### config.mk
export PLATFORM = asap7
export DESIGN_NAME = pipe_delay_line_flat
export DESIGN_NICKNAME = d
export VERILOG_FILES = /design/src/rtl/pipe_delay_pkg.sv /design/src/rtl/pipe_delay_line_if.sv /design/src/rtl/pipe_delay_stage.sv /design/src/rtl/pipe_delay_line.sv /design/src/flat_wrapper.sv
export SDC_FILE = /design/constraint.sdc
export NUM_CORES = 1
export LEC_CHECK = 0
export ABC_AREA = 1
export BUFFER_PORTS_ARGS = -buffer_cell BUFx2_ASAP7_75t_R
export CORE_MARGIN = 2.5
export CORE_UTILIZATION = 32
export CORNER = BC
export DETAILED_ROUTE_END_ITERATION = 7
export PLACE_DENSITY = 0.6
export SETUP_SLACK_MARGIN = 2.0
export SLEW_MARGIN = 5
export SYNTH_ARGS = -nofsm -noshare
export SYNTH_HDL_FRONTEND = slang
export SYNTH_SLANG_ARGS = --single-unit
### constraint.sdc
# times in ps, capacitances in fF
create_clock -name clk -period 203 [get_ports clk]
set_input_delay 10.15 -clock clk [delete_from_list [all_inputs] [get_ports clk]]
set_output_delay 10.15 -clock clk [all_outputs]
set_load 3 [all_outputs]
### src/rtl/pipe_delay_pkg.sv
// Shared helpers for the pipe_delay_line elastic pipeline.
// Optional parity storage is selected with the PIPE_DELAY_LINE_PARITY_EN macro.
package pipe_delay_pkg;

    // Widest payload that even_par() accepts. Zero-extending a payload does not
    // change its parity.
    localparam int unsigned PAR_MAX_W = 1024;

    // Even-parity bit of a payload that has been zero-extended to PAR_MAX_W.
    function automatic logic even_par(input logic [PAR_MAX_W-1:0] d);
        return ^d;
    endfunction

    // Width of an occupancy counter that holds 0..depth.
    function automatic int unsigned cnt_width(input int unsigned depth);
        return $clog2(depth + 1);
    endfunction

endpackage

### src/rtl/pipe_delay_line_if.sv
// Ready/valid bundle of the pipe_delay_line, covering the input side, the output side
// and the status outputs.
interface pipe_delay_line_if #(
    parameter int unsigned WIDTH = 32,
    parameter int unsigned DEPTH = 4
);
    localparam int unsigned CNT_W = $clog2(DEPTH + 1);

    logic             in_valid;
    logic             in_ready;
    logic [WIDTH-1:0] in_data;
    logic             out_valid;
    logic             out_ready;
    logic [WIDTH-1:0] out_data;
    logic [CNT_W-1:0] count;
    logic             out_perr;

    // The side that feeds the pipe and consumes its output.
    modport master (
        output in_valid, in_data, out_ready,
        input  in_ready, out_valid, out_data, count, out_perr
    );

    // The pipe itself.
    modport slave (
        input  in_valid, in_data, out_ready,
        output in_ready, out_valid, out_data, count, out_perr
    );
endinterface

### src/rtl/pipe_delay_stage.sv
// A single pipe_delay_line register stage that holds valid, data and, when
// PIPE_DELAY_LINE_PARITY_EN is defined, parity.
// When load is high the stage takes its source values; otherwise it keeps its contents.
// Flush clears only the valid bit.
module pipe_delay_stage #(
    parameter int unsigned WIDTH = 32
) (
    input  logic             clk,
    input  logic             reset,
    input  logic             flush,
    input  logic             load,
`ifdef PIPE_DELAY_LINE_PARITY_EN
    input  logic             src_par,
    output logic             par,
`endif
    input  logic             src_valid,
    input  logic [WIDTH-1:0] src_data,
    output logic             valid,
    output logic [WIDTH-1:0] data
);
    typedef struct packed {
        logic             valid;
        logic [WIDTH-1:0] data;
`ifdef PIPE_DELAY_LINE_PARITY_EN
        logic             par;
`endif
    } stage_t;

    stage_t           stage_d;
    logic             valid_q;
    logic [WIDTH-1:0] data_q;
`ifdef PIPE_DELAY_LINE_PARITY_EN
    logic             par_q;
`endif

    // Next contents: the source entry when loading, otherwise the held entry.
    always_comb begin
        stage_d.valid = valid_q;
        stage_d.data  = data_q;
`ifdef PIPE_DELAY_LINE_PARITY_EN
        stage_d.par   = par_q;
`endif
        if (load) begin
            stage_d.valid = src_valid;
            stage_d.data  = src_data;
`ifdef PIPE_DELAY_LINE_PARITY_EN
            stage_d.par   = src_par;
`endif
        end
    end

    // Stage register. Reset clears everything; flush drops only the entry's valid bit.
    always_ff @(posedge clk) begin
        if (reset) begin
            valid_q <= 1'b0;
            data_q  <= '0;
`ifdef PIPE_DELAY_LINE_PARITY_EN
            par_q   <= 1'b0;
`endif
        end else begin
            valid_q <= flush ? 1'b0 : stage_d.valid;
            data_q  <= stage_d.data;
`ifdef PIPE_DELAY_LINE_PARITY_EN
            par_q   <= stage_d.par;
`endif
        end
    end

    assign valid = valid_q;
    assign data  = data_q;
`ifdef PIPE_DELAY_LINE_PARITY_EN
    assign par   = par_q;
`endif

endmodule

### src/rtl/pipe_delay_line.sv
// pipe_delay_line is an elastic pipeline with DEPTH ready/valid stages.
// - Bubbles collapse, and a flush is synchronous.
// - The ready chain is combinational, so a full pipe still moves one entry per
//   cycle when out_ready is high.
// - Defining PIPE_DELAY_LINE_PARITY_EN adds per-entry even parity, which is checked
//   at the output.
module pipe_delay_line
    import pipe_delay_pkg::*;
#(
    parameter int unsigned WIDTH = 32,
    parameter int unsigned DEPTH = 4
) (
    input  logic               clk,
    input  logic               reset,
    input  logic               flush,
    pipe_delay_line_if.slave   pipe
);
    localparam int unsigned CNT_W = cnt_width(DEPTH);

    logic [DEPTH-1:0] valid;
    logic [WIDTH-1:0] data [DEPTH];
    logic [DEPTH:0]   ready;
    logic [DEPTH-1:0] src_valid;
    logic [WIDTH-1:0] src_data [DEPTH];
`ifdef PIPE_DELAY_LINE_PARITY_EN
    logic [DEPTH-1:0] par;
    logic [DEPTH-1:0] src_par;
`endif
    logic             in_xfer;
    logic             out_xfer;
    logic [CNT_W-1:0] count_q;
    logic [CNT_W-1:0] count_d;

    // Ready chain. A stage can load if it is empty or if its successor can load.
    always_comb begin
        ready        = '0;
        ready[DEPTH] = pipe.out_ready;
        for (int i = int'(DEPTH) - 1; i >= 0; i--) begin
            ready[i] = ~valid[i] | ready[i+1];
        end
    end

    // Stage sources. Stage 0 takes the input port; every other stage takes its predecessor.
    always_comb begin
        src_valid    = '0;
        src_valid[0] = pipe.in_valid & ~flush;
        src_data[0]  = pipe.in_data;
`ifdef PIPE_DELAY_LINE_PARITY_EN
        src_par      = '0;
        src_par[0]   = even_par(PAR_MAX_W'(pipe.in_data));
`endif
        for (int i = 1; i < int'(DEPTH); i++) begin
            src_valid[i] = valid[i-1];
            src_data[i]  = data[i-1];
`ifdef PIPE_DELAY_LINE_PARITY_EN
            src_par[i]   = par[i-1];
`endif
        end
    end

    for (genvar i = 0; i < int'(DEPTH); i++) begin : g_stage
        pipe_delay_stage #(
            .WIDTH (WIDTH)
        ) u_stage (
            .clk       (clk),
            .reset     (reset),
            .flush     (flush),
            .load      (ready[i]),
`ifdef PIPE_DELAY_LINE_PARITY_EN
            .src_par   (src_par[i]),
            .par       (par[i]),
`endif
            .src_valid (src_valid[i]),
            .src_data  (src_data[i]),
            .valid     (valid[i]),
            .data      (data[i])
        );
    end

    assign in_xfer  = pipe.in_valid & pipe.in_ready;
    assign out_xfer = pipe.out_valid & pipe.out_ready;

    // Occupancy: one up for each accepted entry and one down for each consumed entry.
    always_comb begin
        count_d = count_q + CNT_W'(in_xfer) - CNT_W'(out_xfer);
    end

    // Occupancy register. Flush empties the pipe; in_ready is low during a flush,
    // so no entry can arrive in that cycle.
    always_ff @(posedge clk) begin
        if (reset || flush) begin
            count_q <= '0;
        end else begin
            count_q <= count_d;
        end
    end

    assign pipe.in_ready  = ~flush & ready[0];
    assign pipe.out_valid = valid[DEPTH-1];
    assign pipe.out_data  = data[DEPTH-1];
    assign pipe.count     = count_q;
`ifdef PIPE_DELAY_LINE_PARITY_EN
    assign pipe.out_perr  = valid[DEPTH-1] &
                            (even_par(PAR_MAX_W'(data[DEPTH-1])) != par[DEPTH-1]);
`else
    assign pipe.out_perr  = 1'b0;
`endif

endmodule
### src/flat_wrapper.sv
// flat-port wrapper written by rule: the top's interface ports become plain ports
module pipe_delay_line_flat import pipe_delay_pkg::*;
#(
    parameter int unsigned WIDTH = 32,
    parameter int unsigned DEPTH = 4
)
  (clk, reset, flush, pipe_in_valid, pipe_in_data, pipe_out_ready, pipe_in_ready, pipe_out_valid, pipe_out_data, pipe_count, pipe_out_perr);
  pipe_delay_line_if #(.WIDTH(WIDTH), .DEPTH(DEPTH)) pipe_i ();
  input  logic clk;
  input  logic reset;
  input  logic flush;
  input wire logic [$bits(pipe_i.in_valid)-1:0] pipe_in_valid;
  input wire logic [$bits(pipe_i.in_data)-1:0] pipe_in_data;
  input wire logic [$bits(pipe_i.out_ready)-1:0] pipe_out_ready;
  output wire logic [$bits(pipe_i.in_ready)-1:0] pipe_in_ready;
  output wire logic [$bits(pipe_i.out_valid)-1:0] pipe_out_valid;
  output wire logic [$bits(pipe_i.out_data)-1:0] pipe_out_data;
  output wire logic [$bits(pipe_i.count)-1:0] pipe_count;
  output wire logic [$bits(pipe_i.out_perr)-1:0] pipe_out_perr;
  assign pipe_i.in_valid = pipe_in_valid;
  assign pipe_i.in_data = pipe_in_data;
  assign pipe_i.out_ready = pipe_out_ready;
  assign pipe_in_ready = pipe_i.in_ready;
  assign pipe_out_valid = pipe_i.out_valid;
  assign pipe_out_data = pipe_i.out_data;
  assign pipe_count = pipe_i.count;
  assign pipe_out_perr = pipe_i.out_perr;
  pipe_delay_line #(.WIDTH(WIDTH), .DEPTH(DEPTH)) u_core (.clk(clk), .reset(reset), .flush(flush), .pipe(pipe_i));
endmodule
### asap7_excerpts/config.mk
# Excerpt of asap7/config.mk
# A value set with ?= is a default, which the design's own settings replace.
export DONT_USE_CELLS          = *x1p*_ASAP7* *xp*_ASAP7*
export DONT_USE_CELLS          += SDF* ICG*
export IO_PLACER_H             ?= M4
export IO_PLACER_V             ?= M5
export MIN_ROUTING_LAYER       ?= M2
export MIN_CLK_ROUTING_LAYER   ?= M4
export MAX_ROUTING_LAYER       ?= M7
### asap7_excerpts/tech.lef
# Excerpt of asap7/lef/asap7_tech_1x_201209.lef
LAYER M1
  TYPE ROUTING ;
  DIRECTION VERTICAL ;
  PITCH 0.036 ;
  WIDTH 0.018 ;
END M1
LAYER M2
  TYPE ROUTING ;
  DIRECTION HORIZONTAL ;
  WIDTH 0.018 ;
  PITCH 0.045 0.036 ;
END M2
LAYER M3
  TYPE ROUTING ;
  DIRECTION VERTICAL ;
  PITCH 0.036 ;
  WIDTH 0.018 ;
END M3
LAYER M4
  TYPE ROUTING ;
  DIRECTION HORIZONTAL ;
  PITCH 0.048 ;
  WIDTH 0.024 ;
END M4
LAYER M5
  TYPE ROUTING ;
  DIRECTION VERTICAL ;
  PITCH 0.048 ;
  WIDTH 0.024 ;
END M5
LAYER M6
  TYPE ROUTING ;
  DIRECTION HORIZONTAL ;
  PITCH 0.064 ;
  WIDTH 0.032 ;
END M6
LAYER M7
  TYPE ROUTING ;
  DIRECTION VERTICAL ;
  PITCH 0.064 ;
  WIDTH 0.032 ;
  TYPE ROUTING ;
  DIRECTION VERTICAL ;
END M7
# Excerpt of asap7/lef/asap7sc7p5t_28_R_1x_220121a.lef
SITE asap7sc7p5t
  CLASS CORE ;
  SIZE 0.054 BY 0.270 ;
END asap7sc7p5t
### asap7_excerpts/setRC.tcl
# Excerpt of asap7/setRC.tcl
# kohm/um and fF/um, for estimates until the routed wires are extracted.
set_layer_rc -layer M2 -resistance 4.62311E-02 -capacitance 1.84542E-01
set_layer_rc -layer M3 -resistance 3.63251E-02 -capacitance 1.53955E-01
set_layer_rc -layer M4 -resistance 2.03083E-02 -capacitance 1.89434E-01
set_layer_rc -layer M5 -resistance 1.93005E-02 -capacitance 1.71593E-01
set_layer_rc -layer M6 -resistance 1.18619E-02 -capacitance 1.76146E-01
set_layer_rc -layer M7 -resistance 1.25311E-02 -capacitance 1.47030E-01
set_wire_rc -signal -resistance 3.23151E-02 -capacitance 1.73323E-01
set_wire_rc -clock -resistance 5.13971E-02 -capacitance 1.44549E-01
### asap7_excerpts/cells.lib
/* Excerpt of the cell library that the flow read, with its values unchanged. Cells: for some kinds
   of gate, the type with the most total area after synthesis (run 1). Some cells of the worst setup
   path after layout (run 1) are included. Some of that path's arcs have their delay table, in full.
   The other tables are samples, cut to their first index points. Units and nominal conditions, the
   same in each file, are given once. Everything else is left out. */
/* asap7/lib/NLDM/asap7sc7p5t_AO_RVT_FF_nldm_211120.lib.gz */
library (asap7sc7p5t_AO_RVT_FF_nldm_211120) {
  delay_model : table_lookup;
  capacitive_load_unit (1,ff);
  leakage_power_unit : "1pW";
  time_unit : "1ps";
  voltage_unit : "1V";
  nom_temperature : 0;
  nom_voltage : 0.77;
  operating_conditions (PVT_0P77V_0C) {
    process : 1;
    temperature : 0;
    voltage : 0.77;
  }
  power_lut_template (power_template_7x7_x1) {
    variable_1 : input_transition_time;
    variable_2 : total_output_net_capacitance;
  }
  cell (AOI21x1_ASAP7_75t_R) {
    area : 0.11664;
    leakage_power () {
      value : 80.7926;
    }
    pin (Y) {
      direction : output;
      function : "(!A1 * !B) + (!A2 * !B)";
      internal_power () {
        related_pin : "B";
        when : "(!A1 * !A2)";
        rise_power (power_template_7x7_x1) {
          index_1 ("5, 10, 20");
          index_2 ("0.36, 0.72");
          values ( \
            "0.3248, 0.329582", \
            "0.319334, 0.321987", \
            "0.323579, 0.324528" \
          );
        }
      }
    }
    pin (A1) {
      direction : input;
      capacitance : 1.23979;
    }
    pin (A2) {
      direction : input;
      capacitance : 1.08977;
    }
    pin (B) {
      direction : input;
      capacitance : 1.24162;
    }
  }
}
/* asap7/lib/NLDM/asap7sc7p5t_INVBUF_RVT_FF_nldm_220122.lib.gz */
library (asap7sc7p5t_INVBUF_RVT_FF_nldm_211120) {
  cell (BUFx2_ASAP7_75t_R) {
    area : 0.0729;
    leakage_power () {
      value : 86.9786;
    }
    pin (Y) {
      direction : output;
      function : "A";
    }
    pin (A) {
      direction : input;
      capacitance : 0.577042;
    }
  }
}
/* asap7/lib/NLDM/asap7sc7p5t_SIMPLE_RVT_FF_nldm_211120.lib.gz */
library (asap7sc7p5t_SIMPLE_RVT_FF_nldm_250407) {
  lu_table_template (delay_template_7x7) {
    variable_1 : input_net_transition;
    variable_2 : total_output_net_capacitance;
  }
  cell (AND2x4_ASAP7_75t_R) {
    area : 0.1458;
    pin (Y) {
      direction : output;
      function : "(A * B)";
      timing () {
        related_pin : "A";
        timing_sense : positive_unate;
        timing_type : combinational;
        cell_fall (delay_template_7x7) {
          index_1 ("5, 10, 20, 40, 80, 160, 320");
          index_2 ("2.88, 5.76, 11.52, 23.04, 46.08, 92.16, 184.32");
          values ( \
            "14.2719, 16.503, 20.3198, 27.2873, 40.8339, 67.7244, 121.445", \
            "15.9704, 18.202, 22.021, 29.0008, 42.5508, 69.4393, 123.17", \
            "19.2737, 21.5035, 25.3264, 32.3034, 45.8536, 72.7428, 126.48", \
            "24.3851, 26.717, 30.6194, 37.6596, 51.2071, 78.1241, 131.834", \
            "31.6507, 34.1595, 38.2088, 45.3328, 58.9173, 85.8292, 139.525", \
            "42.1479, 44.9063, 49.266, 56.5501, 70.1588, 97.037, 150.771", \
            "57.9601, 61.1127, 65.9182, 73.6044, 87.3246, 114.126, 167.777" \
          );
        }
      }
    }
    pin (A) {
      direction : input;
      capacitance : 1.12829;
    }
    pin (B) {
      direction : input;
      capacitance : 1.0873;
    }
  }
  cell (NAND3x2_ASAP7_75t_R) {
    area : 0.2916;
    pin (Y) {
      direction : output;
      function : "(!A) + (!B) + (!C)";
      timing () {
        related_pin : "B";
        timing_sense : negative_unate;
        timing_type : combinational;
        cell_rise (delay_template_7x7) {
          index_1 ("5, 10, 20, 40, 80, 160, 320");
          index_2 ("1.44, 2.88, 5.76, 11.52, 23.04, 46.08, 92.16");
          values ( \
            "9.47204, 11.5629, 15.5796, 23.4115, 38.9135, 69.782, 131.437", \
            "11.0239, 13.1191, 17.1879, 25.0688, 40.611, 71.5005, 133.183", \
            "14.1097, 16.4455, 20.5428, 28.4469, 44.0505, 74.9978, 136.693", \
            "18.7336, 21.7182, 26.8286, 35.367, 50.9739, 81.9957, 143.728", \
            "25.6429, 29.4715, 36.1475, 47.1614, 64.9315, 96.0403, 157.861", \
            "36.3913, 41.3511, 49.8799, 64.4132, 87.5093, 124.021, 186.223", \
            "53.8407, 60.1403, 71.3207, 90.1485, 120.149, 168.065, 241.846" \
          );
        }
      }
    }
    pin (A) {
      direction : input;
      capacitance : 2.8911;
    }
    pin (B) {
      direction : input;
      capacitance : 2.82094;
    }
    pin (C) {
      direction : input;
      capacitance : 2.6173;
    }
  }
  cell (NOR2x1_ASAP7_75t_R) {
    area : 0.08748;
    pin (Y) {
      direction : output;
      function : "(!A * !B)";
      timing () {
        related_pin : "A";
        timing_sense : negative_unate;
        timing_type : combinational;
        cell_rise (delay_template_7x7) {
          index_1 ("5, 10, 20, 40, 80, 160, 320");
          index_2 ("0.72, 1.44, 2.88, 5.76, 11.52, 23.04, 46.08");
          values ( \
            "6.86443, 8.7756, 12.5136, 19.903, 34.6269, 64.0376, 122.84", \
            "8.09743, 10.0696, 13.8263, 21.2394, 35.9857, 65.4102, 124.214", \
            "9.68593, 12.0373, 16.2116, 23.694, 38.4751, 67.9067, 126.715", \
            "11.8207, 14.7139, 19.708, 28.227, 43.2802, 72.8003, 131.671", \
            "14.3046, 18.1744, 24.5239, 34.8944, 52.2046, 82.3969, 141.324", \
            "17.0951, 22.3245, 30.7872, 44.084, 65.2124, 100.05, 160.623", \
            "20.6172, 27.5904, 38.7637, 56.2782, 83.3718, 126.063, 195.986" \
          );
        }
      }
    }
    pin (A) {
      direction : input;
      capacitance : 1.08944;
    }
    pin (B) {
      direction : input;
      capacitance : 1.10419;
    }
  }
}
/* asap7/lib/NLDM/asap7sc7p5t_SEQ_RVT_FF_nldm_220123.lib */
library (asap7sc7p5t_SEQ_RVT_FF_nldm_220123) {
  power_lut_template (passive_power_template_7x1) {
    variable_1 : input_transition_time;
  }
  cell (DFFHQNx1_ASAP7_75t_R) {
    area : 0.2916;
    leakage_power () {
      value : 150.698;
    }
    pin (QN) {
      direction : output;
      function : "IQN";
    }
    pin (CLK) {
      direction : input;
      capacitance : 0.52201;
      internal_power () {
        when : "(!D * !QN)";
        fall_power (passive_power_template_7x1) {
          index_1 ("5, 10, 20");
          values ( \
            "0.729938, 0.724046, 0.718802" \
          );
        }
      }
    }
    pin (D) {
      direction : input;
      capacitance : 0.62135;
    }
    ff (IQN,IQNN) {
      clocked_on : "CLK";
      next_state : "!D";
    }
  }
}
## Word level (Yosys, flattened, before mapping)

Index checks and enable logic that the tools add are counted.
Widths: inputs -> output; s select.

- RAM bits: 0
- Bits in latches: 0
- Input port bits: 37
- Bits in read-only memories: 0
- Memories: 0
- Register bits: 135

- Reductions and logical operators: 2
- Multipliers: 0
- Add/sub/neg operators: 2
- Bitwise logic cells: 13
- Shifts and indexed selects: 0
- $lt $le $gt $ge: 0
- Div/mod/pow operators: 0
- Multiplexer cells: 0
- Eq/ne operators: 0

Operator list:

| operator | number |
|---|---|
| $not 1->1 | 5 |
| $and 1x1->1 | 4 |
| $or 1x1->1 | 4 |
| $add 3x1->3 | 1 |
| $sub 3x1->3 | 1 |
| $reduce_or 2->1 | 1 |
| $logic_or 1x1->1 | 1 |

## Longest topological paths before layout

Gate-level depths: netlist (run 1).

- Depth in word-level cells: 9
- Gate-level depth with buffers: 8

## Modules after synthesis

A second synthesis (run 1) with hierarchy kept.

- Cell total of the unflattened synthesis: 757
- Area, all modules: 98.255 sq um

By module, submodules not included:

| module | area each (sq um) | cells an instance | instances | sequential area each (sq um) |
|---|---|---|---|---|
| pipe_delay_stage | 23.415 | 179 | 4 | 9.623 |
| pipe_delay_line | 4.593 | 41 | 1 | 0.875 |

## Worst setup path before layout (run 1)

No wires, ideal clock.

- Path kind: register to register
- From: register u_core.g_stage[3].u_stage.valid_q
- To: register u_core.count_q[2] (netlist: u_core.pipe.count[2])
- Slack: -0.4 ps
- Period minus slack after synthesis: 203.4 ps
- Stages on the path, launching flop included: 9
- Arrival: 192.0 ps
- Library setup time: 11.4 ps
- Data required time: 191.6 ps
- Path buffers: 0
- Path through: DFFHQNx1 > INVx1 > NAND2x1 > XOR2x2 > NOR2x1 > FAx1 > XOR2x2 > XOR2x2 > NOR2x1

- Cells in the longest elaborated chain, start to end: 9
- Elaborated cells on any way between the ends: 10
- Those cells by class: add/sub (2); bitwise (8)

Ends and longest elaborated chain:

| item | line | source |
|---|---|---|
| start: declaration | pipe_delay_stage.sv:30 | `logic valid_q;` |
| start signal: assignment | pipe_delay_stage.sv:61 | `valid_q <= flush ? 1'b0 : stage_d.valid;` |
| $not 1->1 | pipe_delay_line.sv:39 | `ready[i] = ~valid[i] \| ready[i+1];` |
| $or 1x1->1 (4 in series) | pipe_delay_line.sv:39 |  |
| $and 1x1->1 | pipe_delay_line.sv:98 | `assign pipe.in_ready = ~flush & ready[0];` |
| $and 1x1->1 | pipe_delay_line.sv:80 | `assign in_xfer = pipe.in_valid & pipe.in_ready;` |
| $add 3x1->3 | pipe_delay_line.sv:85 | `count_d = count_q + CNT_W'(in_xfer) - CNT_W'(out_xfer);` |
| $sub 3x1->3 * | pipe_delay_line.sv:85 |  |
| end signal: assignment | pipe_delay_line.sv:94 | `count_q <= count_d;` |
| end: declaration | pipe_delay_line.sv:31 | `logic [CNT_W-1:0] count_q;` |

Mark *: on every way between the ends. The rest lies on a longest branch, timed or not.
A chain may end at the register's enable or synchronous reset.

## Worst setup path after layout (run 1)

- From: register u_core.g_stage[3].u_stage.valid_q
- To: register u_core.g_stage[0].u_stage.data_q[4]

- Cells in the longest elaborated chain, start to end: 5

Ends and longest elaborated chain:

| item | line | source |
|---|---|---|
| $not 1->1 | pipe_delay_line.sv:39 |  |
| $or 1x1->1 (4 in series) | pipe_delay_line.sv:39 |  |
| end signal: assignment | pipe_delay_stage.sv:62 | `data_q <= stage_d.data;` |
| end: declaration | pipe_delay_stage.sv:31 | `logic [WIDTH-1:0] data_q;` |

No other way between the ends.

## Cells and area after synthesis (run 1), for the excerpt's cell types

Cells by type:

| cell type | number | total area (sq um) |
|---|---|---|
| DFFHQNx1 | 135 | 39.366 |
| AOI21x1 | 97 | 11.314 |
| BUFx2 | 67 | 4.884 |
| NOR2x1 | 39 | 3.412 |
| NAND3x2 | 1 | 0.292 |
| types not in the excerpt (12) | 226 | 19.523 |
| all cells | 565 | 78.790 |

## Worst setup path after layout (run 1), arc by arc

Loads are pin plus wire capacitance. Wire resistance can move a delay away from a plain table lookup.

- Path kind: register to register
- Launch clock arrival: 59.3 ps

Arc by arc:

| cell type | arc | edges | input wire delay (ps) | input transition (ps) | fanout | output load (fF) | cell delay (ps) | output arrival (ps) |
|---|---|---|---|---|---|---|---|---|
| DFFHQNx1 | CLK->QN | rise->rise | 0.0 | 11.4 | 2 | 2.86 | 44.3 | 103.5 |
| NOR2x2 | A->Y | rise->fall | 0.2 | 26.0 | 2 | 3.74 | 15.3 | 119.1 |
| NAND3x2 | B->Y | fall->rise | 0.3 | 17.6 | 2 | 3.21 | 16.1 | 135.5 |
| NOR2x2 | B->Y | rise->fall | 0.3 | 21.3 | 2 | 3.51 | 12.6 | 148.3 |
| BUFx3 | A->Y | fall->fall | 0.2 | 19.8 | 2 | 2.11 | 17.5 | 166.0 |
| BUFx3 | A->Y | fall->fall | 0.2 | 7.4 | 1 | 1.38 | 12.9 | 179.0 |
| BUFx10 | A->Y | fall->fall | 0.1 | 5.7 | 45 | 46.04 | 20.4 | 199.5 |
| AND2x4 | A->Y | fall->fall | 20.6 | 70.0 | 1 | 1.47 | 28.6 | 248.7 |
| NOR2x1 | A->Y | fall->rise | 0.2 | 7.6 | 1 | 0.68 | 7.4 | 256.4 |

- Arrival: 256.4 ps
- Data required time: 256.9 ps
- Slack: 0.5 ps

==> reports/qor.yml, run 1 <==
hold_path.startpoint: "reset"
post_dp_cell_area_sq_um: 83.2
syn-cell-area_sq_um: 78.8
timing.critical_path.required_ps: 257
finalNonFillerCells: 869
rsz0062_at_grt: "true"
critical_path_peak_fanout: 45
groute.usage.overall_pct: 4.18
worst-slew-pin-transition_ps: 92.8
worst_hold_slack_ps: 3.06
critical_path_at_ps: 256
worst_setup_path_start_kind: "flip-flop"
htree_levels: 4
nets_in_the_synthesized_netlist: 603
startpoint: "u_core.g_stage[3].u_stage.valid"
hold_viol_final: 0
pin_count_of_the_biggest_net_entering_global_routing: 81
layout_setup_ws_ps: 0.484
die_area_sq_um: 428
crit_type: "reg2reg"
ys_seq_elements: 135
num_rows: 57
remaining_drc_errors: 0
post_synth_most_frequent_cells: "135 x DFFHQNx1_ASAP7_75t_R, 97 x AO21x1_ASAP7_75t_R, 97 x AOI21x1_ASAP7_75t_R"
slew-limit-headroom_pct: 71.0
dp_hpwl_mm: 1.03
class_of_the_most_critical_hold_timing_path: "in2reg"
clock_tree.buffer_depth: 2
die_width_microns: 20.7
clock_latency_ps: 62
post_synth_top_flop: "DFFHQNx1_ASAP7_75t_R"
gp_congestion: 0.520
cts.clk_slew.worst_paths_ps: 11
dpl.cell_count: 693
finish.instance_area_sq_um: 101
finalCoreUtilization_pct: 42.0
post-synth-top-area-cell: "DFFHQNx1_ASAP7_75t_R"
crit_slowest_cell: "DFFHQNx1_ASAP7_75t_R"
cts.root.buffer_cell: "BUFx4_ASAP7_75t_R"
cts_sinks: 135
via_count: 4914
cts_buffers: 17
io_pins: 75
yosysWarningCount: 1
yosys.cell_count.top_type: "DFFHQNx1_ASAP7_75t_R"
worstSetupEndpointType: "flip-flop"
critical-path-max-stage-delay_ps: 44
tritoncts_clock_tree: "built"
grt_overflow: 0
areaGrowthSynthToFinish_pct: 28.0
coreArea_sq_um: 240
maxClockFrequency_mhz: 4940
layout-drive-gt1-share_pct: 40.9
setup_viol_count_final: 0
period_share_pct: 99.8
layout.filler_cells: 1119
dr.first_iter.drc_count: 76
die_h_microns: 20.7
vias_in_the_first_global_route: 4935
skew_ps: 3.95
post_drt_antenna_nets: 0
cp_cell_instances: "NOR2x2, NAND3x2, NOR2x2, BUFx3, BUFx3, BUFx10, AND2x4, NOR2x1"
synth_top_area_share_pct: 50.0
route.final.wire_length_mm: 1.44
yosys-top-cells-area: "DFFHQNx1_ASAP7_75t_R 50%, AOI21x1_ASAP7_75t_R 14%, AO21x1_ASAP7_75t_R 11%"
netlist_instances: 565
finalNetCount: 780
run_status: "finished clean"
syn-mean-instance-area_sq_um: 0.139
start_util_pct: 32.8
worst_r2r_startpoint: "u_core.g_stage[3].u_stage.valid"
post_drt_wl_per_cell_microns: 1.66
insertedDiodeCount: 0
max-vdd-ir-drop_mv: 5.96
timing.final.max_slew_violations: 0
max_cap_viol_count: 0
yosys.cell_types.count: 17
grt_first_pass_wirelength_mm: 2.39
powerDensity_nw_per_um2: 23900
postSynth.asyncResetShare_pct: 0
post-place-ws_ps: 8.82
fin_crit_ps: 203
vias_per_cell: 5.65
drtPass1Iterations: 2
place.port_buffers: 73
yosysSeqAreaShare_pct: 50.0
total_leakage_power_nw: 60.4
-- critical path: cells and delay by family, from the launching register on --
kind / cells / cell delay (ps)
flip-flops: 1 / 44
buffers and inverters: 3 / 51
AND/OR/NAND/NOR: 5 / 80
-- sequential cells by signal, summed over array words and instances (netlist names) --
register,cells
u_core.g_stage.u_stage.valid,4
u_core.pipe.count,3
u_core.g_stage.u_stage.data,128
-- per-stage QoR --
step	power, W	TNS [ps]
after floorplan	0.00118	0
after global placement	0.00121	0
after detailed placement	0.00121	0
after CTS	0.00242	0
after global routing	0.00246	-23.1
final	0.00241	0
-- final timing paths --
kind / endpoint / slack, ps / cells after the start
setup / recovery: u_core.g_stage[0].u_stage.data[4] / 0.5 / 8
hold / removal: u_core.pipe.count[0] / 3 / 6
setup reg to reg: u_core.g_stage[0].u_stage.data[4] / 0.5 / 8
hold reg to reg: u_core.g_stage[3].u_stage.data[28] / 35 / 1
-- report_power, final --
part           total (W)  internal, W  leakage (nW)  switching [W]
sequential       0.00106      0.00104          22.0      0.0000251
clock            0.00116     0.000748          5.47       0.000414
combinational   0.000184     0.000102          33.0      0.0000822
total            0.00241      0.00189          60.4       0.000521
-- cell type report --
class	instances	area [sq um]	area share, %
Clock buffer	26	5.32	5.28
Timing Repair Buffer	230	17.7	17.6
Multi-Input combinational cell	312	32.5	32.2
Inverter	45	2.01	2.00
Sequential cell	135	39.4	39.0
Tap cell	114	3.32	3.30
Clock inverter	6	0.539	0.535
Tie cell	1	0.0437	0.0434
-- cells by family (layout without fill, tap and decap cells) --
logic type / after synthesis / after routing / synth area share (%)
adder cells (fa/ha/maj): 1 / 1 / 0.259
other: 1 / 1 / 0.0555
AO/OA/AOI/OAI: 230 / 230 / 30.4
XOR/XNOR: 3 / 3 / 0.611
buffers and inverters: 117 / 307 / 9.62
flip-flops: 135 / 135 / 50.0
AND/OR/NAND/NOR: 78 / 78 / 9.07
-- layer usage --
metal,wire [microns],up-vias,GRT usage (%)
M1,-,2169,-
M2,669,2565,9.80
M4,89,55,1.55
M5,68,0,1.87
M3,611,125,7.34
M7,0,-,0
M6,0,0,0
-- layout by cell type (no fill, tap or decap), types with 2 or more instances in the layout --
cell	synthesis	final
AND2x2_ASAP7_75t_R	33	24
AND2x4_ASAP7_75t_R	0	9
AO21x1_ASAP7_75t_R	97	97
AOI21x1_ASAP7_75t_R	97	97
BUFx10_ASAP7_75t_R	0	17
BUFx12_ASAP7_75t_R	0	5
BUFx2_ASAP7_75t_R	67	210
BUFx3_ASAP7_75t_R	0	10
BUFx4_ASAP7_75t_R	0	2
BUFx4f_ASAP7_75t_R	0	5
BUFx6f_ASAP7_75t_R	5	5
DFFHQNx1_ASAP7_75t_R	135	135
INVx1_ASAP7_75t_R	45	43
INVx3_ASAP7_75t_R	0	4
INVx5_ASAP7_75t_R	0	2
NOR2x1_ASAP7_75t_R	39	37
NOR2x2_ASAP7_75t_R	2	4
OA21x2_ASAP7_75t_R	2	2
OAI21x1_ASAP7_75t_R	34	34
XOR2x2_ASAP7_75t_R	3	3
-- timing repair --
item,CTS,global route
hold buffers,136,2
hold endpoints to repair,54,2
gates cloned,1,0
gates resized for setup,7,17
setup buffers,5,1
pin swaps,2,6
setup endpoints to repair,1,63
Power figures use the tool's default switching activity.
==> run 2: changes to the inputs <==
CORE_UTILIZATION = 40   (was 32)
PLACE_DENSITY = 0.69   (was 0.6)
==> reports/qor.yml, run 2 (synthesis gave the netlist of run 1 again) <==
class_of_the_most_critical_hold_timing_path: "in2reg"  # unchanged
finalPower_w: 0.00236  # was 0.00241 W
total_leakage_power_nw: 59.6  # was 60.4 nW
worstSetupEndpointType: "output port"  # was flip-flop
pin_count_of_the_biggest_net_entering_global_routing: 54  # was 81
post_drt_antenna_nets: 0  # unchanged
cts_sinks: 135  # unchanged
slew-limit-headroom_pct: 71.0  # about the same
dr.first_iter.drc_count: 101  # was 76
layout_commonest_cell: "BUFx2_ASAP7_75t_R"  # unchanged
worst_setup_path_start_kind: "flip-flop"  # unchanged
max_cap_viol_count: 0  # unchanged
insertedDiodeCount: 0  # unchanged
setup_viol_count_final: 2  # was 0
groute.usage.overall_pct: 4.88  # was 4.18%
vias_per_cell: 5.74  # was 5.65
max-vdd-ir-drop_mv: 6.92  # was 5.96 mV
worst_r2r_startpoint: "u_core.g_stage[3].u_stage.valid"  # unchanged
cts.clk_slew.worst_paths_ps: 12  # was 11 ps
coreArea_sq_um: 193  # was 240 sq um
finalNonFillerCells: 856  # was 869
maxClockFrequency_mhz: 4860  # was 4940 MHz
finalCoreUtilization_pct: 51.7  # was 42.0%
m4WireLength_microns: 89  # unchanged
remaining_drc_errors: 0  # unchanged
via_count: 4912  # was 4914
dp_hpwl_mm: 1.01  # was 1.03 mm
depth_of_the_worst_register_to_register_path: 9  # was 8
critical_path_at_ps: 195  # was 256 ps
start_util_pct: 40.9  # was 32.8%
die_width_microns: 19.0  # was 20.7 microns
clock_latency_ps: 62  # about the same
die_area_sq_um: 362  # was 428 sq um
timing.critical_path.required_ps: 193  # was 257 ps
dpl.cell_count: 682  # was 693
violations: "setup timing"
hold_depth: 5  # was 6
timing.final.max_slew_violations: 0  # unchanged
post_drt_wl_per_cell_microns: 1.65  # was 1.66 microns
hold_path.startpoint: "pipe_in_valid"  # was reset
powerDensity_nw_per_um2: 23700  # was 23900 nW/um^2
clock_tree.buffer_depth: 2  # unchanged
areaGrowthSynthToFinish_pct: 26.3  # was 28.0%
routedLengthm2_microns: 635  # was 669 microns
worst-slew-pin-transition_ps: 92.8  # about the same
layout_setup_ws_ps: -2.61  # was 0.484 ps
grt_overflow: 0  # unchanged
drtPass1Iterations: 3  # was 2
r2r_slack_ps: -2  # was 0.5 ps
period_share_pct: 101  # was 99.8%
rsz0062_at_grt: "true"  # unchanged
hold_viol_final: 0  # unchanged
critical_path_peak_fanout: 2  # was 45
die_h_microns: 19.0  # was 20.7 microns
cts_buffers: 17  # unchanged
finalNetCount: 779  # was 780
io_pins: 75  # unchanged
layout.cells.most_common_list: "208 x BUFx2_ASAP7_75t_R, 135 x DFFHQNx1_ASAP7_75t_R, 97 x AO21x1_ASAP7_75t_R, 97 x AOI21x1_ASAP7_75t_R, 43 x INVx1_ASAP7_75t_R"  # was 210 x BUFx2_ASAP7_75t_R, 135 x DFFHQNx1_ASAP7_75t_R, 97 x AO21x1_ASAP7_75t_R, 97 x AOI21x1_ASAP7_75t_R, 43 x INVx1_ASAP7_75t_R
run_status: "finished, violations left"  # was finished clean
layout-drive-gt1-share_pct: 40.7  # was 40.9%
fin_crit_ps: 206  # was 203 ps
num_rows: 51  # was 57
max_ffs_per_register: 128  # unchanged
skew_ps: 5.01  # was 3.95 ps
cts.root.buffer_cell: "BUFx4_ASAP7_75t_R"  # unchanged
crit_type: "reg2out"  # was reg2reg
htree_levels: 4  # unchanged
vias_in_the_first_global_route: 4825  # was 4935
worst_hold_slack_ps: 1.06  # was 3.06 ps
worstHoldEndpoint: "u_core.g_stage[0].u_stage.valid"  # was u_core.pipe.count[0]
tritoncts_clock_tree: "built"  # unchanged
dr_wl_m3_microns: 640  # was 611 microns
route.final.wire_length_mm: 1.41  # was 1.44 mm
r2r-end: "u_core.pipe.count[2]"  # was u_core.g_stage[0].u_stage.data[4]
grt_first_pass_wirelength_mm: 2.38  # was 2.39 mm
place.port_buffers: 73  # unchanged
gp_congestion: 0.524  # was 0.520
[run 2: cell count changes in the layout (fill, tap and decap cells not counted), sizes merged]
| cell | delta |
|---|---|
| BUF | -6 |
| INV | +5 |
[run 2: layout make-up]
type                    instances  area [sq um]
well taps                     102          2.97
clock inverters                11          1.02
fillers                       925          93.1
inverters                      45          2.00
repair buffers                229          17.6
flip-flops and latches        135          39.4
multi-input cells             312          31.9
clock buffers                  21          4.55
tie cells                       1        0.0437
[run 2: per-stage QoR]
stage                     area, sq um  setup TNS, ps  setup slack (ps)
after floorplan                  78.8              0              2.73
after global placement           83.1              0              11.9
after detailed placement         83.1              0              5.79
after CTS                        99.2          -5.41             -3.61
after global routing             99.5          -20.2             -8.06
final                            99.5          -4.82             -2.61
[run 2: worst max path at each step]
stage | cells past startpoint | end | from
2_1_floorplan | 8 | u_core.pipe.count[2] | u_core.g_stage[3].u_stage.valid
3_3_place_gp | 6 | u_core.g_stage[2].u_stage.data[8] | u_core.g_stage[3].u_stage.valid
3_5_place_dp | 8 | u_core.pipe.count[2] | u_core.g_stage[3].u_stage.valid
4_1_cts | 7 | pipe_in_ready | u_core.g_stage[3].u_stage.valid
5_1_grt | 7 | pipe_in_ready | u_core.g_stage[3].u_stage.valid
6_report | 7 | pipe_in_ready | u_core.g_stage[3].u_stage.valid
[run 2: report_power, final]
group | switching, W | internal (W) | total [W]
registers | 0.0000249 | 0.00103 | 0.00106
logic | 0.0000819 | 0.000101 | 0.000183
clock network | 0.000446 | 0.000672 | 0.00112
total | 0.000553 | 0.00181 | 0.00236
[run 2: repair_timing]
| item | CTS | global route |
|---|---|---|
| hold endpoints to repair | 57 | 1 |
| endpoints found under the setup margin | 1 | 24 |
| setup buffers | 5 | 1 |
| gates cloned | 1 | 0 |
| gates resized for setup | 7 | 3 |
| pin swaps | 2 | 4 |
| hold buffers | 134 | 1 |
[run 2: critical path, cell delays in order (launching register included)]
cell                  delay (ps)
DFFHQNx1_ASAP7_75t_R          44
NOR2x2_ASAP7_75t_R            16
NAND3x2_ASAP7_75t_R           15
BUFx12f_ASAP7_75t_R           15
NOR2x2_ASAP7_75t_R             7
BUFx6f_ASAP7_75t_R            15
NOR2x2_ASAP7_75t_R             7
BUFx6f_ASAP7_75t_R            12
[run 2: layer usage]
layer	vias to the layer above	GRT usage [%]
M1	2167	-
M2	2520	11.6
M3	169	9.04
M4	54	1.64
M5	2	1.54
M6	0	0
M7	-	0
==> run 3: changes to the inputs <==
PLACE_DENSITY = 0.67   (was 0.69)
TNS_END_PERCENT = 30   (was default)
clock period = 260 ps   (was 203 ps; I/O delays follow)
==> reports/qor.yml, run 3 (synthesis gave the netlist of run 1 again) <==
layout.cells.most_common_list: "187 x BUFx2_ASAP7_75t_R, 135 x DFFHQNx1_ASAP7_75t_R, 97 x AO21x1_ASAP7_75t_R, 97 x AOI21x1_ASAP7_75t_R, 45 x INVx1_ASAP7_75t_R"  # was 208 x BUFx2_ASAP7_75t_R, 135 x DFFHQNx1_ASAP7_75t_R, 97 x AO21x1_ASAP7_75t_R, 97 x AOI21x1_ASAP7_75t_R, 43 x INVx1_ASAP7_75t_R
vias_per_cell: 5.94  # was 5.74
die_h_microns: 19.0  # unchanged
dp_hpwl_microns: 996  # was 1.01 mm
dr.first_iter.drc_count: 102  # was 101
via_count: 4903  # was 4912
hold_viol_final: 0  # unchanged
coreArea_sq_um: 193  # unchanged
finalPower_w: 0.00196  # was 0.00236 W
route.final.wire_length_mm: 1.36  # was 1.41 mm
cts.root.buffer_cell: "BUFx4_ASAP7_75t_R"  # unchanged
critical_path_peak_fanout: 19  # was 2
m4WireLength_microns: 101  # was 89 microns
hold_path.startpoint: "pipe_in_data[8]"  # was pipe_in_valid
max_ffs_per_register: 128  # unchanged
clock_tree.buffer_depth: 2  # unchanged
cts_buffers: 17  # unchanged
skew_ps: 3.65  # was 5.01 ps
grt_overflow: 0  # unchanged
groute.usage.overall_pct: 4.76  # was 4.88%
setup_viol_count_final: 0  # was 2
total_leakage_power_nw: 57.4  # was 59.6 nW
rsz0062_at_grt: "false"  # was true
class_of_the_most_critical_hold_timing_path: "in2reg"  # unchanged
htree_levels: 4  # unchanged
run_status: "finished clean"  # was finished, violations left
layout-drive-gt1-share_pct: 37.6  # was 40.7%
period_share_pct: 91.5
worst_setup_path_start_kind: "flip-flop"  # unchanged
critical_path_at_ps: 225  # was 195 ps
cts_sinks: 135  # unchanged
post_drt_wl_per_cell_microns: 1.65  # about the same
place.port_buffers: 73  # unchanged
num_rows: 51  # unchanged
worstSetupEndpointType: "output port"  # unchanged
pin_count_of_the_biggest_net_entering_global_routing: 98  # was 54
clock_latency_ps: 62  # about the same
io_pins: 75  # unchanged
max-vdd-ir-drop_mv: 7.32  # was 6.92 mV
areaGrowthSynthToFinish_pct: 23.6  # was 26.3%
routedLengthm2_microns: 617  # was 635 microns
cts.clk_slew.worst_paths_ps: 12  # about the same
maxClockFrequency_mhz: 4200
crit_type: "reg2out"  # unchanged
fin_crit_ps: 238
die_width_microns: 19.0  # unchanged
grt_first_pass_wirelength_mm: 2.31  # was 2.38 mm
worst-slew-pin-transition_ps: 195  # was 92.8 ps
timing.final.max_slew_violations: 0  # unchanged
gp_congestion: 0.522  # was 0.524
post_drt_antenna_nets: 0  # unchanged
insertedDiodeCount: 0  # unchanged
startpoint: "u_core.g_stage[2].u_stage.valid"  # was u_core.g_stage[3].u_stage.valid
powerDensity_nw_per_um2: 20100  # was 23700 nW/um^2
tritoncts_clock_tree: "built"  # unchanged
timing.critical_path.required_ps: 247  # was 193 ps
die_area_sq_um: 362  # unchanged
slew-limit-headroom_pct: 39.0  # was 71.0%
vias_in_the_first_global_route: 4673  # was 4825
remaining_drc_errors: 0  # unchanged
worst_r2r_startpoint: "u_core.g_stage[2].u_stage.valid"  # was u_core.g_stage[3].u_stage.valid
finalSetupTns_ps: 0  # was -4.82 ps
drtPass1Iterations: 3  # unchanged
max_cap_viol_count: 0  # unchanged
layout_commonest_cell: "BUFx2_ASAP7_75t_R"  # unchanged
start_util_pct: 40.9  # unchanged
layout.filler_cells: 909  # was 925
dr_wl_m3_microns: 591  # was 640 microns
finalNetCount: 749  # was 779
==> run 3: cell types whose count changed in the layout (fill, tap and decap cells not counted), sizes merged <==
cell and change:
BUF -24, INV -7
==> run 3: final cells by class <==
| cell class | count | area [sq um] | share of cell area (%) |
|---|---|---|---|
| clock buffers | 27 | 6.08 | 6.24 |
| clock inverters | 4 | 0.394 | 0.404 |
| inverters | 45 | 1.97 | 2.02 |
| multi-input cells | 312 | 31.8 | 32.6 |
| flip-flops and latches | 135 | 39.4 | 40.4 |
| well taps | 102 | 2.97 | 3.05 |
| tie cells | 1 | 0.0437 | 0.0449 |
| repair buffers | 199 | 14.8 | 15.2 |
==> run 3: worst max-delay path, cell delays in order (launching register included) <==
cell and delay (ps):
DFFHQNx1_ASAP7_75t_R 39, INVx1_ASAP7_75t_R 16, NAND3x2_ASAP7_75t_R 30, NOR2x2_ASAP7_75t_R 16, BUFx3_ASAP7_75t_R 30, NOR2x1_ASAP7_75t_R 12, BUFx2_ASAP7_75t_R 19
==> run 3: where the power goes <==
part | switching [W] | internal, W | leakage, nW | total [W]
logic | 0.0000613 | 0.0000749 | 29.2 | 0.000136
clock network | 0.000324 | 0.000674 | 6.20 | 0.000998
registers | 0.0000193 | 0.000809 | 22.0 | 0.000828
total | 0.000405 | 0.00156 | 57.4 | 0.00196
==> run 3: final timing paths <==
| path | endpoint | cells after the start | slack (ps) |
|---|---|---|---|
| max | pipe_in_ready | 6 | 22 |
| min | u_core.g_stage[0].u_stage.data[8] | 6 | 0.8 |
| max reg2reg | u_core.g_stage[0].u_stage.data[2] | 8 | 48 |
| min reg2reg | u_core.g_stage[3].u_stage.data[5] | 1 | 36 |
==> run 3: through the flow <==
| step | worst slack, ps | instance area, sq um | utilization (%) | hold WS (ps) | instances |
|---|---|---|---|---|---|
| floorplan | 56.6 | 78.8 | - | 16.0 | 565 |
| global placement | 53.7 | 82.6 | 42.9 | 29.8 | 679 |
| detailed placement | 49.1 | 82.6 | 42.9 | 29.9 | 679 |
| CTS | 19.6 | 97.2 | 50.5 | 0.0891 | 822 |
| global route | 9.88 | 97.4 | 50.6 | 0.00792 | 825 |
| finish | 22.1 | 97.4 | 50.6 | 0.828 | 825 |
==> run 3: metal layers <==
layer	global-route usage [%]	part of all wire, %	vias to the layer above
M4	1.97	7.4	58
M5	1.70	3.7	0
M3	8.35	43	175
M6	0	0	0
M2	11.3	45	2564
M7	0	0	-
M1	-	-	2106
==> run 3: what timing repair did <==
item                                    4_1_cts  5_1_grt
gates resized for setup                       0        0
setup buffers                                 1        0
endpoints found under the setup margin        1        0
hold buffers                                111        3
hold endpoints to repair                     38        3
